File: config.mk
export PLATFORM = asap7
export DESIGN_NAME = hex_ascii_parser_flat
export DESIGN_NICKNAME = d
export VERILOG_FILES = /design/src/rtl/hex_ascii_parser_if.sv /design/src/rtl/hex_ascii_parser.sv /design/src/flat_wrapper.sv
export SDC_FILE = /design/constraint.sdc
export NUM_CORES = 1
export LEC_CHECK = 0
export BUFFER_PORTS_ARGS = -buffer_cell BUFx2_ASAP7_75t_R
export CORE_MARGIN = 1
export CORE_UTILIZATION = 55
export CORNER = TC
export CTS_CLUSTER_DIAMETER = 10
export DETAILED_ROUTE_END_ITERATION = 12
export PLACE_DENSITY = 0.77
export SYNTH_ARGS = -nofsm -noshare
export SYNTH_HDL_FRONTEND = slang
export SYNTH_SLANG_ARGS = --single-unit
File: constraint.sdc
# times in ps, capacitances in fF
create_clock -name clk -period 565 [get_ports clk]
set_clock_uncertainty 10 [all_clocks]
set_input_delay 56.5 -clock clk [delete_from_list [all_inputs] [get_ports clk]]
set_output_delay 56.5 -clock clk [all_outputs]
set_load 10 [all_outputs]
File: src/rtl/hex_ascii_parser_if.sv
// Character-in / word-out handshake bundle for the ASCII hex parser.
// The parser takes the slave side; the character source and word consumer take master.
interface hex_ascii_parser_if #(
  parameter int WIDTH = 32
);
  localparam int MAXD = WIDTH / 4;
  localparam int CW   = $clog2(MAXD + 1);

  logic             in_valid;
  logic [7:0]       in_data;
  logic             in_ready;
  logic             out_valid;
  logic [WIDTH-1:0] out_value;
  logic [CW-1:0]    out_digits;
  logic             out_ready;
  logic             err;

  modport slave (
    input  in_valid, in_data, out_ready,
    output in_ready, out_valid, out_value, out_digits, err
  );

  modport master (
    output in_valid, in_data, out_ready,
    input  in_ready, out_valid, out_value, out_digits, err
  );
endinterface

File: src/rtl/hex_ascii_parser.sv
// Streaming ASCII hex text to binary word parser: one word per delimited token,
// optional 0x/0X prefix, one-cycle err pulse on the first malformed character of a token.
module hex_ascii_parser #(
  parameter int WIDTH = 32
) (
  input  logic              clk,
  input  logic              reset,
  hex_ascii_parser_if.slave bus
);
  localparam int MAXD = WIDTH / 4;
  localparam int CW   = $clog2(MAXD + 1);

  typedef enum logic [1:0] {
    S_IDLE,
    S_DIGITS,
    S_SKIP,
    S_OUT
  } state_t;

  state_t           r_state;
  logic [WIDTH-1:0] r_acc;
  logic [CW-1:0]    r_cnt;
  logic             r_pfx;
  logic             r_in_ready;
  logic             r_out_valid;
  logic [WIDTH-1:0] r_out_value;
  logic [CW-1:0]    r_out_digits;
  logic             r_err;

  logic             w_accept;
  logic             w_is_digit;
  logic             w_is_delim;
  logic             w_is_x;
  logic [3:0]       w_nibble;
  logic [WIDTH-1:0] w_acc_shift;

  assign w_accept = bus.in_valid && r_in_ready;

  always_comb begin
    w_is_digit = 1'b0;
    w_is_delim = 1'b0;
    w_is_x     = 1'b0;
    w_nibble   = 4'h0;
    if (bus.in_data >= 8'h30 && bus.in_data <= 8'h39) begin
      w_is_digit = 1'b1;
      w_nibble   = bus.in_data[3:0];
    end else if ((bus.in_data >= 8'h41 && bus.in_data <= 8'h46) ||
                 (bus.in_data >= 8'h61 && bus.in_data <= 8'h66)) begin
      // 'A'/'a' have low nibble 1, so +9 maps them onto 10..15
      w_is_digit = 1'b1;
      w_nibble   = bus.in_data[3:0] + 4'd9;
    end else if (bus.in_data == 8'h78 || bus.in_data == 8'h58) begin
      w_is_x = 1'b1;
    end else if (bus.in_data == 8'h20 || bus.in_data == 8'h09 || bus.in_data == 8'h0D ||
                 bus.in_data == 8'h0A || bus.in_data == 8'h2C) begin
      w_is_delim = 1'b1;
    end
  end

  generate
    if (WIDTH == 4) begin : g_narrow
      assign w_acc_shift = w_nibble;
    end else begin : g_wide
      assign w_acc_shift = {r_acc[WIDTH-5:0], w_nibble};
    end
  endgenerate

  always_ff @(posedge clk or posedge reset) begin
    if (reset) begin
      r_state      <= S_IDLE;
      r_acc        <= '0;
      r_cnt        <= '0;
      r_pfx        <= 1'b0;
      r_in_ready   <= 1'b1;
      r_out_valid  <= 1'b0;
      r_out_value  <= '0;
      r_out_digits <= '0;
      r_err        <= 1'b0;
    end else begin
      r_err <= 1'b0;
      case (r_state)
        S_IDLE: begin
          if (w_accept) begin
            if (w_is_digit) begin
              r_acc   <= WIDTH'(w_nibble);
              r_cnt   <= CW'(1);
              r_pfx   <= 1'b0;
              r_state <= S_DIGITS;
            end else if (!w_is_delim) begin
              r_err   <= 1'b1;
              r_state <= S_SKIP;
            end
          end
        end
        S_DIGITS: begin
          if (w_accept) begin
            if (w_is_digit) begin
              if (r_cnt == CW'(MAXD)) begin
                r_err   <= 1'b1;
                r_state <= S_SKIP;
              end else begin
                r_acc <= w_acc_shift;
                r_cnt <= r_cnt + CW'(1);
              end
            end else if (w_is_x) begin
              // Only a lone leading '0' may turn into a prefix
              if (r_cnt == CW'(1) && r_acc == '0 && !r_pfx) begin
                r_pfx <= 1'b1;
                r_cnt <= '0;
                r_acc <= '0;
              end else begin
                r_err   <= 1'b1;
                r_state <= S_SKIP;
              end
            end else if (w_is_delim) begin
              if (r_cnt != '0) begin
                r_out_value  <= r_acc;
                r_out_digits <= r_cnt;
                r_out_valid  <= 1'b1;
                r_in_ready   <= 1'b0;
                r_state      <= S_OUT;
              end else begin
                r_err   <= 1'b1;
                r_state <= S_IDLE;
              end
            end else begin
              r_err   <= 1'b1;
              r_state <= S_SKIP;
            end
          end
        end
        S_SKIP: begin
          if (w_accept && w_is_delim) begin
            r_state <= S_IDLE;
          end
        end
        S_OUT: begin
          if (bus.out_ready) begin
            r_out_valid <= 1'b0;
            r_in_ready  <= 1'b1;
            r_state     <= S_IDLE;
          end
        end
        default: r_state <= S_IDLE;
      endcase
    end
  end

  assign bus.in_ready   = r_in_ready;
  assign bus.out_valid  = r_out_valid;
  assign bus.out_value  = r_out_value;
  assign bus.out_digits = r_out_digits;
  assign bus.err        = r_err;
endmodule
File: src/flat_wrapper.sv
// flat-port wrapper written by rule: the top's interface ports become plain ports
module hex_ascii_parser_flat 
#(
  parameter int WIDTH = 32
)
  (clk, reset, bus_in_valid, bus_in_data, bus_out_ready, bus_in_ready, bus_out_valid, bus_out_value, bus_out_digits, bus_err);
  hex_ascii_parser_if #(.WIDTH(WIDTH)) bus_i ();
  input  logic clk;
  input  logic reset;
  input wire logic [$bits(bus_i.in_valid)-1:0] bus_in_valid;
  input wire logic [$bits(bus_i.in_data)-1:0] bus_in_data;
  input wire logic [$bits(bus_i.out_ready)-1:0] bus_out_ready;
  output wire logic [$bits(bus_i.in_ready)-1:0] bus_in_ready;
  output wire logic [$bits(bus_i.out_valid)-1:0] bus_out_valid;
  output wire logic [$bits(bus_i.out_value)-1:0] bus_out_value;
  output wire logic [$bits(bus_i.out_digits)-1:0] bus_out_digits;
  output wire logic [$bits(bus_i.err)-1:0] bus_err;
  assign bus_i.in_valid = bus_in_valid;
  assign bus_i.in_data = bus_in_data;
  assign bus_i.out_ready = bus_out_ready;
  assign bus_in_ready = bus_i.in_ready;
  assign bus_out_valid = bus_i.out_valid;
  assign bus_out_value = bus_i.out_value;
  assign bus_out_digits = bus_i.out_digits;
  assign bus_err = bus_i.err;
  hex_ascii_parser #(.WIDTH(WIDTH)) u_core (.clk(clk), .reset(reset), .bus(bus_i));
endmodule
# Word-level counts from Yosys, hierarchy flattened
# Cells that the tools add are included.
# word_totals
regBits	78
inputBits	12
out_inout_bits	39
elab_cells	144
# op_classes
n_addsub	2
magnitude_cmp	6
n_eq_ne	29
n_mux	72
bitwise	2
reduce_logical	24
# ops
operator	count
two-way mux 32 bit	7
one-hot mux 32 bit (2 select lines)	1
two-way mux 1 bit	37
two-way mux 4 bit	9
logical NOT 32 bit	1
AND reduction 7 bit	4
== test 8 x 4 -> 1 bit, second input constant	3
two-way mux 2 bit	12
== test 8 x 6 -> 1 bit, second input constant	2
== test 8 x 7 -> 1 bit, second input constant	2
>= comparator 8 x 7 -> 1 bit, second input constant	2
<= comparator 8 x 7 -> 1 bit, second input constant	2
inequality test 2 x 1 -> 1 bit, second input constant	8
>= comparator 8 x 6 -> 1 bit, second input constant	1
<= comparator 8 x 6 -> 1 bit, second input constant	1
one-hot mux 1 bit (2 select lines)	4
one-hot mux 2 bit (4 select lines)	1
one-hot mux 4 bit (2 select lines)	1
logical AND 1 bit	7
logical OR 1 bit	6
inequality test 2 bit, second input constant	3
inequality test 3 x 1 -> 1 bit, second input constant	2
inequality test 3 bit, second input constant	2
AND reduction 6 bit	1
13 further kinds	16

# Logic depth before layout (Yosys ltp)
# Gate-level depths: netlist (run 1).
# depth
ltp_word	14
depth_mapped	9
ltp_nobuf	6

# Least setup slack after synthesis (run 1)
# Ideal clock, no wire load.
# synth_timing
path_type	in2reg
startpoint	input bus_in_data[2]
endpoint	register u_core.r_cnt[2]
arrival_time_ps	323.5
required_ps	526.5
setup_slack_ps	203.0
cell_stages	8
path_buffers	2
path_cell_list	BUFx6f -> OA21x2 -> OR5x1 -> AO21x1 -> OA221x2 -> BUFx3 -> OA211x2 -> OAI22x1
# synth_via
elab_chain_len	8
# synth_lines
item	line	text
start, declared	flat_wrapper.sv:11	input wire logic [$bits(bus_i.in_data)-1:0] bus_in_data;
>= comparator 8 x 7 -> 1 bit (tied with other cells)	hex_ascii_parser.sv:47	end else if ((bus.in_data >= 8'h41 && bus.in_data <= 8'h46) ||
logical AND 1 bit (on tied branches)	hex_ascii_parser.sv:47, hex_ascii_parser.sv:48	
logical OR 1 bit	hex_ascii_parser.sv:47	
two-way mux 1 bit	hex_ascii_parser.sv:47	
two-way mux 1 bit	hex_ascii_parser.sv:44	if (bus.in_data >= 8'h30 && bus.in_data <= 8'h39) begin
two-way mux 4 bit	hex_ascii_parser.sv:97	if (w_is_digit) begin
two-way mux 4 bit	hex_ascii_parser.sv:96	if (w_accept) begin
one-hot mux 4 bit (2 select lines)	hex_ascii_parser.sv:81	case (r_state)
end signal, assigned	hex_ascii_parser.sv:103	r_cnt <= r_cnt + CW'(1);
end, declared	hex_ascii_parser.sv:22	logic [CW-1:0] r_cnt;
# Parallel ways exist; a longest one is shown, timed or not. The select of a mux whose other input is x is not followed.
# A chain may end at the register's enable or synchronous reset.

# Final worst setup path (run 1)
# layout_timing
startpoint	register u_core.r_state[0]
endpoint	register u_core.r_cnt[0]
# layout_via
elab_chain_len	3
# layout_lines
item	line	text
start, declared	hex_ascii_parser.sv:20	state_t r_state;
start signal, assigned	hex_ascii_parser.sv:70	r_state <= S_IDLE;
start signal, assigned	hex_ascii_parser.sv:88	r_state <= S_DIGITS;
start signal, assigned	hex_ascii_parser.sv:91	r_state <= S_SKIP;
== test 2 x 1 -> 1 bit or logical NOT 2 bit (tied branches)	hex_ascii_parser.sv:81	
inequality test 3 x 1 -> 1 bit (no source line) (tied with other cells)	-	
AND reduction 7 bit (no source line)	-	
# Parallel ways exist; a longest one is shown, timed or not.

==> results.yml, run 1 <==
yosys:
  syn-cell-area_sq_um: 59.7
  synthCells: 408
  ys_types: 30
  ys_async_sr_fraction: 1.00
  yosysWarnings: 1
  synth-seq-cells: 78
  synth_seq_area_share: 0.495
  syn_area_per_cell_sq_um: 0.146
  synth-main-ff-cell: "DFFASRHQNx1"
clock_network:
  ctsHtreeMaxLevel: 3
  cts.clk_slew.worst_paths_ps: 36
  cts_made_buffers: 9
  ctsHoldBuffers: 0
  ctsRootBufferMaster: "BUFx2"
  clock-sinks: 78
  clockBufferDepth: 2
  clk_latency_ps: 66
  cts_tree: "built"
  postCtsSetupBuffers: 0
  cts.repair.resized: 0
worst_setup_path:
  cp_slowest_cell: "NAND2x2"
  cp-start-kind: "register"
  crit_path_end_kind: "register"
  slowest_delay_ps: 93
  crit_type: "register to register"
  startpoint: "u_core.r_state[0]"
  cp_num_buf_inv: 2
  r2r-end: "u_core.r_cnt[0]"
  path_delay_family: "simple AND/OR/NAND/NOR gates"
  r2r-start: "u_core.r_state[0]"
  crit_chain: "INVx1 > NAND2x1 > OR3x1 > AO21x1 > BUFx3 > NAND2x2 > AO22x2"
  r2r_setup_slack_ps: 132
  required_ps: 601
  r2r_cells: 7
  arrival_ps: 469
  worst-path-max-fanout: 36
die:
  die_area_sq_um: 154
  num_rows: 38
  ios: 51
  chipWidth_um: 12.4
  fp.coreArea_sq_um: 106
  die_y_um: 12.4
  start_util: 0.561
timing:
  slew_viol_final: 0
  fin_crit_ps: 433
  fmax_ghz: 2.31
  fin_ws_ps: 132
  fin_crit_sh: 0.766
  worstMarginPinSlew_ps: 180
  finalSetupTns_ps: 0
  rsz0062_at_grt: "false"
  setup_viol: 0
  final-hold-violation-count: 0
  slew_headroom: 0.438
route:
  dr.pass1.iters: 3
  drc_errors: 0
  drt_iter0_drc: 151
  ant_nets: 0
  vias: 4137
  wire_per_inst_um: 1.76
  vias_per_cell: 6.80
  finalWirelength_mm: 1.07
placed_design:
  pre_cts_ws_ps: 127
  gp_congestion: 0.550
  dpl.hpwl_um: 781
  numPortBuffers: 50
  placedInstanceArea_sq_um: 67.4
grt:
  grt_overflow_total: 0
  grt_pass1_vias: 3787
  grtUsageTotal: 0.0893
  grt_max_degree: 49
  grt_pass1_wl_mm: 1.79
outcome:
  status: "finished clean"
layout:
  drive_gt1_frac: 0.303
  final_nets: 539
  n_antenna_cell: 0
  syn_to_final_growth_pct: 15.4
  post-route-cell-area_sq_um: 68.9
  utilization: 0.648
power:
  leakagePower_nw: 54.6
  p_per_area_nw_per_um2: 6320
  vdd_ir_drop_max_uv: 2740
  p_total_w: 0.000436
job:
  maxCapViolations: 0
hold_path:
  holdCritPathClass: "input pin to asynchronous set/reset pin"
==> cells in the mapped netlist, types with 2 or more instances <==
| library cell | n | area share |
|---|---|---|
| AND2x2 | 31 | 0.045 |
| INVx1 | 66 | 0.048 |
| BUFx2 | 15 | 0.018 |
| AND4x1 | 15 | 0.026 |
| OA211x2 | 29 | 0.057 |
| AOI21x1 | 49 | 0.096 |
| AND3x1 | 7 | 0.010 |
| OR4x1 | 4 | 0.0068 |
| OAI21x1 | 4 | 0.0078 |
| DFFASRHQNx1 | 78 | 0.50 |
| BUFx6f | 2 | 0.0049 |
| OR2x2 | 3 | 0.0044 |
| OAI22x1 | 3 | 0.0073 |
| NOR2x1 | 5 | 0.0073 |
| OA21x2 | 20 | 0.034 |
| AO21x1 | 18 | 0.026 |
| XOR2x2 | 2 | 0.0054 |
| AND5x1 | 7 | 0.014 |
| BUFx3 | 8 | 0.012 |
| NOR3x1 | 3 | 0.0081 |
| OR5x1 | 6 | 0.012 |
| OR3x1 | 10 | 0.015 |
| NAND2x1 | 16 | 0.023 |
==> cells in the final DEF, fill, tap and decap left out, drive strengths merged, types with 2 or more instances in the layout <==
cell,instances
NAND2,17
TIEHI,78
OAI21,4
OA211,29
BUF,70
OR4,4
NOR2,5
XOR2,2
NOR3,3
OR5,6
OR3,10
AND4,15
AND5,7
AO21,18
OA21,20
OAI22,3
AOI21,49
AND3,7
DFFASRHQN,78
OR2,3
AND2,31
INV,68
==> flip-flops by register name, indices dropped and copies added, names as in the netlist <==
| name | cells |
|---|---|
| u_core.r_pfx | 1 |
| u_core.r_state | 2 |
| u_core.bus.err | 1 |
| u_core.r_acc | 32 |
| u_core.bus.out_digits | 4 |
| u_core.bus.in_ready | 1 |
| u_core.r_cnt | 4 |
| u_core.bus.out_valid | 1 |
| u_core.bus.out_value | 32 |
==> stage by stage <==
step / std cells / hold WS, ps
after floorplan: 485 / 51.0
after global placement: 592 / 53.9
after detailed placement: 592 / 54.3
after CTS: 608 / 13.3
after global routing: 608 / 10.6
final: 608 / 12.4
==> worst register-to-register path, stage by stage, from the launching register on <==
cell and delay (ps):
DFFASRHQNx1 88, INVx1 45, NAND2x1 22, OR3x1 40
AO21x1 25, BUFx3 34, NAND2x2 94, AO22x2 56
==> worst max-delay path by stage <==
stage | to | slack (ps) | depth (start not counted)
floorplan | u_core.bus.in_ready | 200 | 1
global placement | u_core.r_cnt[3] | 131 | 8
detailed placement | u_core.r_cnt[3] | 127 | 8
CTS | u_core.r_cnt[0] | 133 | 7
global route | u_core.r_cnt[0] | 122 | 7
finish | u_core.r_cnt[0] | 132 | 7
==> final cells by class <==
cell class                 count  area [sq um]
timing repair buffer          56          4.17
tap                           76          2.22
clock buffer                  14          1.39
fill                         583          37.5
inverter                      66          2.90
multi-input combinational    238          25.1
tie                           78          3.41
sequential                    78          29.6
clock inverter                 2         0.146
==> metal layers <==
layer	global-route usage	up-vias	wire length [um]
M1	-	1559	-
M2	0.205	2287	384
M3	0.182	252	550
M4	0.0216	39	100
M5	0.0310	0	34
M6	0	0	0
M7	0	-	0
==> power by group <==
group	internal [W]	switching (W)
Sequential	0.000191	0.0000498
Combinational	0.0000463	0.0000541
Clock	0.0000414	0.0000534
==> logic make-up (layout without fill, tap and decap cells) <==
logic type / Yosys count / in the layout / synth area share
AO/OA/AOI/OAI: 127 / 127 / 0.239
other: 1 / 78 / 0.000733
XOR/XNOR: 2 / 2 / 0.00537
AND/OR/NAND/NOR: 109 / 109 / 0.177
flip-flops: 78 / 78 / 0.495
buffers and inverters: 91 / 138 / 0.0833
Power figures use the tool's default switching activity.
==> run 2, diff against run 1 <==
--- a/config.mk
+++ b/config.mk
@@ -5,6 +5,7 @@
 export SDC_FILE = /design/constraint.sdc
 export NUM_CORES = 1
 export LEC_CHECK = 0
+export ABC_AREA = 1
 export BUFFER_PORTS_ARGS = -buffer_cell BUFx2_ASAP7_75t_R
 export CORE_MARGIN = 1
 export CORE_UTILIZATION = 55
==> constraint.sdc (replaced) <==
# times in ps, capacitances in fF
create_clock -name clk -period 403 [get_ports clk]
set_clock_uncertainty 10 [all_clocks]
set_input_delay 40.3 -clock clk [delete_from_list [all_inputs] [get_ports clk]]
set_output_delay 40.3 -clock clk [all_outputs]
set_load 10 [all_outputs]
==> run 2 against run 1 <==
Compared with the run above: global-route usage fell by 0.46 points; synthesized cell count up 26%; worst setup slack got worse by 130 ps; cell count up 19%; via count grew 8.3%; worst hold slack got worse by 8.8 ps; combinational power down 56%; maximum frequency up 9.1%; power down 18%; first-iteration DRC count is 39% lower; sequential power decreased by 31%; critical path depth did not move; highest routed layer unchanged.
==> results.yml, run 2 <==
outcome:
  status: "finished clean"
timing:
  rsz0062_at_grt: "false"
  slew_headroom: 0.338
  fin_crit_ps: 397
  finalSetupTns_ps: 0
  final-hold-violation-count: 0
  slew_viol_final: 0
  fmax_ghz: 2.52
  setup_viol: 0
  worstMarginPinSlew_ps: 212
  fin_crit_sh: 0.985
route:
  dr_wl_m4_um: 79
  wire_per_inst_um: 1.56
  drc_errors: 0
  drt_iter0_drc: 92
  finalWirelength_mm: 1.13
  wl_m3_um: 581
  vias_per_cell: 6.20
  vias: 4479
  dr.pass1.iters: 4
  wirelength_m2_um: 434
  ant_nets: 0
yosys:
  synth-seq-cells: 78
  synthTopCellsByCount: "122 x OAI21x1, 99 x INVx1, 78 x DFFASRHQNx1, 71 x NAND2x1, 33 x OR3x1"
  synth-main-ff-cell: "DFFASRHQNx1"
  synthCells: 513
  yosysWarnings: 1
  synth_area_leader_cell: "DFFASRHQNx1"
  synth_top_area_frac: 0.430
  yosysMostFrequentCell: "OAI21x1"
  ys_types: 27
  synth_seq_area_share: 0.430
  ys_top_cells_by_area: "DFFASRHQNx1 43%, OAI21x1 21%, NAND2x1 9.0%, INVx1 6.3%, OR3x1 4.2%"
  ys_async_sr_fraction: 1.00
  syn-cell-area_sq_um: 68.7
  syn_area_per_cell_sq_um: 0.134
grt:
  grtUsageTotal: 0.0848
  grt_pass1_wl_mm: 1.97
  grt_pass1_vias: 4379
  grt_max_degree: 73
  grt_overflow_total: 0
layout:
  final_nets: 649
  syn_to_final_growth_pct: 14.2
  final_common_cell: "OAI21x1"
  utilization: 0.637
  n_antenna_cell: 0
  post-route-cell-area_sq_um: 78.4
  drive_gt1_frac: 0.163
  layout_common_cells: "122 x OAI21x1, 98 x INVx1, 78 x DFFASRHQNx1, 78 x TIEHIx1, 71 x NAND2x1"
die:
  die_area_sq_um: 174
  ios: 51
  fp.coreArea_sq_um: 123
  num_rows: 41
  start_util: 0.558
  chipWidth_um: 13.2
  die_y_um: 13.2
clock_network:
  cts_made_buffers: 9
  clockBufferDepth: 2
  ctsHtreeMaxLevel: 3
  clk_latency_ps: 64
  postCtsSetupBuffers: 0
  cts_tree: "built"
  ctsRootBufferMaster: "BUFx4"
  clock-sinks: 78
  cts.clk_slew.worst_paths_ps: 23
placed_design:
  placedInstanceArea_sq_um: 76.5
  gp_congestion: 0.544
  dpl.hpwl_um: 830
  numPortBuffers: 50
power:
  vdd_ir_drop_max_uv: 2960
  leakagePower_nw: 63.5
  p_per_area_nw_per_um2: 4570
job:
  maxCapViolations: 0
worst_setup_path:
  r2r_setup_slack_ps: 6
  crit_type: "register to register"
  worst-path-max-fanout: 72
  required_ps: 447
  crit_path_end_kind: "register"
  arrival_ps: 441
  cp-start-kind: "register"
hold_path:
  holdCritPathClass: "input pin to register"
[run 2: metal layers]
metal	track usage	share of wire	vias up
M4	0.0234	0.070	35
M5	0.0280	0.028	0
M3	0.177	0.52	208
M2	0.187	0.39	2463
M7	0	0	-
M1	-	-	1773
M6	0	0	0
[run 2: area by class of cell]
class,instances,area [sq um]
clock buffer,12,1.50
tie,78,3.41
timing repair buffer,64,5.12
tap,82,2.39
clock inverter,2,0.175
fill,677,44.7
sequential,78,29.6
inverter,103,4.61
multi-input combinational,303,31.6
[run 2: worst max-delay path, cell delays in order (launching register included)]
cell and delay, ps:
DFFASRHQNx1 90, NAND2x1 32, INVx1 34, AND2x2 36, AND3x1 20, BUFx10 32
NAND2x1 50, OAI21x1 18
[run 2: final timing paths]
path,from,to,cells after the start
min in group asynchronous,reset,u_core.r_acc[14],3
max in group asynchronous,reset,u_core.r_acc[7],4
hold / removal,bus_in_valid,u_core.bus.err,4
hold reg to reg,u_core.bus.out_value[25],u_core.bus.out_value[25],1
setup / recovery,u_core.r_state[1],u_core.bus.out_digits[2],7
setup reg to reg,u_core.r_state[1],u_core.bus.out_digits[2],7
[run 2: report_power, final]
part	internal, W	switching [W]	total [W]
clock network	0.0000717	0.0000770	0.000149
logic	0.0000134	0.0000307	0.0000441
registers	0.000162	0.00000310	0.000165
[run 2: logic make-up after synthesis]
| group | share of synthesized area |
|---|---|
| compound gates | 0.244 |
| other cells | 0.000637 |
| xor+xnor | 0.00700 |
| buf+inv | 0.108 |
| flops | 0.430 |
| simple gates | 0.210 |
[run 2: per-stage QoR]
stage	instances	hold slack, ps	setup slack [ps]	total power, W
after floorplan	590	39.8	50.8	0.000209
after global placement	705	46.6	46.1	0.000213
after detailed placement	705	46.9	39.2	0.000214
after CTS	722	0.623	38.7	0.000360
after global routing	722	1.55	16.9	0.000371
final	722	3.57	6.02	0.000358
[run 2: what timing repair did]
item | CTS | global route
setup endpoints to repair | 0 | 0
endpoints found under the hold margin | 23 | 0
resized for setup | 0 | 0
hold buffers | 3 | 0
==> run 3, diff against run 2 <==
--- a/config.mk
+++ b/config.mk
@@ -13,6 +13,7 @@
 export CTS_CLUSTER_DIAMETER = 10
 export DETAILED_ROUTE_END_ITERATION = 12
 export PLACE_DENSITY = 0.77
+export REMOVE_ABC_BUFFERS = 1
 export SYNTH_ARGS = -nofsm -noshare
 export SYNTH_HDL_FRONTEND = slang
 export SYNTH_SLANG_ARGS = --single-unit
==> run 3 against run 2 <==
Compared with the run above: register-to-register slack improved by 29 ps; flip-flop and latch count did not move; via count rose by 1.1%; combinational power barely moved; maximum frequency rose by 7.9%; die area did not move; cell count rose by 0.55%; final area rose by 0.60%; global-route usage rose by 0.14 points; worst hold slack got worse by 0.53 ps; worst setup slack improved by 29 ps; critical path depth rose by 1; critical endpoint is now u_core.r_acc[19]; highest routed layer unchanged.
==> results.yml, run 3 (same netlist as run 2, synthesis figures left out) <==
outcome:
  status: "finished clean"
route:
  finalWirelength_mm: 1.13
  drt_iter0_drc: 103
  dr.pass1.iters: 3
  vias: 4527
  ant_nets: 0
  wire_per_inst_um: 1.55
  drc_errors: 0
  vias_per_cell: 6.24
power:
  vdd_ir_drop_max_uv: 3480
  p_per_area_nw_per_um2: 4700
  leakagePower_nw: 64.2
worst_setup_path:
  arrival_ps: 404
  cp-start-kind: "register"
  worst-path-max-fanout: 36
  crit_top_cell: "OAI21x1"
  cp_num_buf_inv: 3
  slowest_delay_ps: 81
  r2r_setup_slack_ps: 35
  crit_chain: "INVx1 > NAND2x1 > INVx1 > OAI21x1 > OAI21x1 > BUFx3 > OAI21x1 > OAI21x1"
  cp_slowest_cell: "BUFx3"
  path_delay_family: "buffers and inverters"
  required_ps: 439
  crit_path_end_kind: "register"
  crit_type: "register to register"
timing:
  rsz0062_at_grt: "false"
  setup_viol: 0
  slew_viol_final: 0
  whs_ps: 3.05
  slew_headroom: 0.428
  fin_ws_ps: 35.0
  final-hold-violation-count: 0
  finalSetupTns_ps: 0
  fin_crit_ps: 368
  fin_crit_sh: 0.913
  worstMarginPinSlew_ps: 183
  fmax_ghz: 2.72
clock_network:
  postCtsSetupBuffers: 0
  cts.clk_slew.worst_paths_ps: 24
  clockBufferDepth: 2
  ctsRootBufferMaster: "BUFx4"
  cts_made_buffers: 9
  ctsHtreeMaxLevel: 3
  clk_latency_ps: 65
  cts_tree: "built"
  clock-sinks: 78
grt:
  grtUsagem2: 0.187
  grtUsageTotal: 0.0861
  grt_util_m3: 0.180
  gr-usage-m4: 0.0250
  top_usage_layer: "M2"
  grt_overflow_total: 0
  grt_pass1_wl_mm: 1.98
  grt_max_degree: 63
  grt_pass1_vias: 4390
die:
  ios: 51
  start_util: 0.558
  die_area_sq_um: 174
  chipWidth_um: 13.2
  die_y_um: 13.2
  fp.coreArea_sq_um: 123
  num_rows: 41
layout:
  n_antenna_cell: 0
  multi_input_area_sq_um: 31.6
  final_nets: 651
  drive_gt1_frac: 0.168
  final_common_cell: "OAI21x1"
  fillerInstances: 677
  layout_common_cells: "122 x OAI21x1, 98 x INVx1, 78 x DFFASRHQNx1, 78 x TIEHIx1, 71 x NAND2x1"
  seqCellArea_sq_um: 29.6
  syn_to_final_growth_pct: 14.8
placed_design:
  dpl.hpwl_um: 828
  pre_cts_ws_ps: 34.3
  gp_congestion: 0.522
  numPortBuffers: 50
hold_path:
  holdCritPathClass: "input pin to register"
job:
  maxCapViolations: 0
run 3: cell count changes in the layout (fill, tap and decap cells not counted), sizes merged:
cell and change:
BUF +4
run 3: path summary, 6_finish.rpt:
kind,startpoint,endpoint,depth (start not counted)
max in group asynchronous,reset,u_core.bus.out_value[18],5
worst min register to register,u_core.bus.out_value[22],u_core.bus.out_value[22],1
worst max-delay path,u_core.r_state[0],u_core.r_acc[19],8
min in group asynchronous,reset,u_core.r_state[1],4
worst max register to register,u_core.r_state[0],u_core.r_acc[19],8
worst min-delay path,bus_in_valid,u_core.bus.err,4
run 3: layer usage:
| metal | vias to the layer above | routed length, um |
|---|---|---|
| M1 | 1779 | - |
| M2 | 2485 | 412 |
| M3 | 219 | 590 |
| M4 | 44 | 85 |
| M5 | 0 | 36 |
| M6 | 0 | 0 |
| M7 | - | 0 |
run 3: report_power, final:
part           internal (W)  leakage [nW]  switching (W)  total [W]
sequential         0.000162          13.6     0.00000298   0.000165
clock             0.0000833          2.42      0.0000780   0.000161
combinational     0.0000134          48.2      0.0000307  0.0000442
total              0.000259          64.2       0.000112   0.000371
run 3: repair_timing:
| item | CTS | global route |
|---|---|---|
| resized for setup | 0 | 0 |
| hold buffers | 5 | 0 |
| hold endpoints to repair | 19 | 0 |
run 3: worst min-delay path, stage by stage:
cell and delay (ps):
BUFx2 16, AND3x1 16, INVx1 11, AOI21x1 10
run 3: area by class of cell:
type,count,area share
timing repair buffer,66,0.0675
inverter,103,0.0584
clock buffer,14,0.0227
sequential,78,0.375
tie,78,0.0433
multi-input combinational,303,0.401
tap,82,0.0303
clock inverter,2,0.00185
run 3: through the flow:
| step | cell area (sq um) | util | total power [W] | cells |
|---|---|---|---|---|
| CTS | 78.9 | 0.641 | 0.000373 | 726 |
| global route | 78.9 | 0.641 | 0.000384 | 726 |
| detailed placement | 76.6 | 0.622 | 0.000214 | 705 |
| floorplan | 69.2 | - | 0.000206 | 562 |
| global placement | 76.6 | 0.622 | 0.000213 | 705 |
| finish | 78.9 | 0.641 | 0.000371 | 726 |
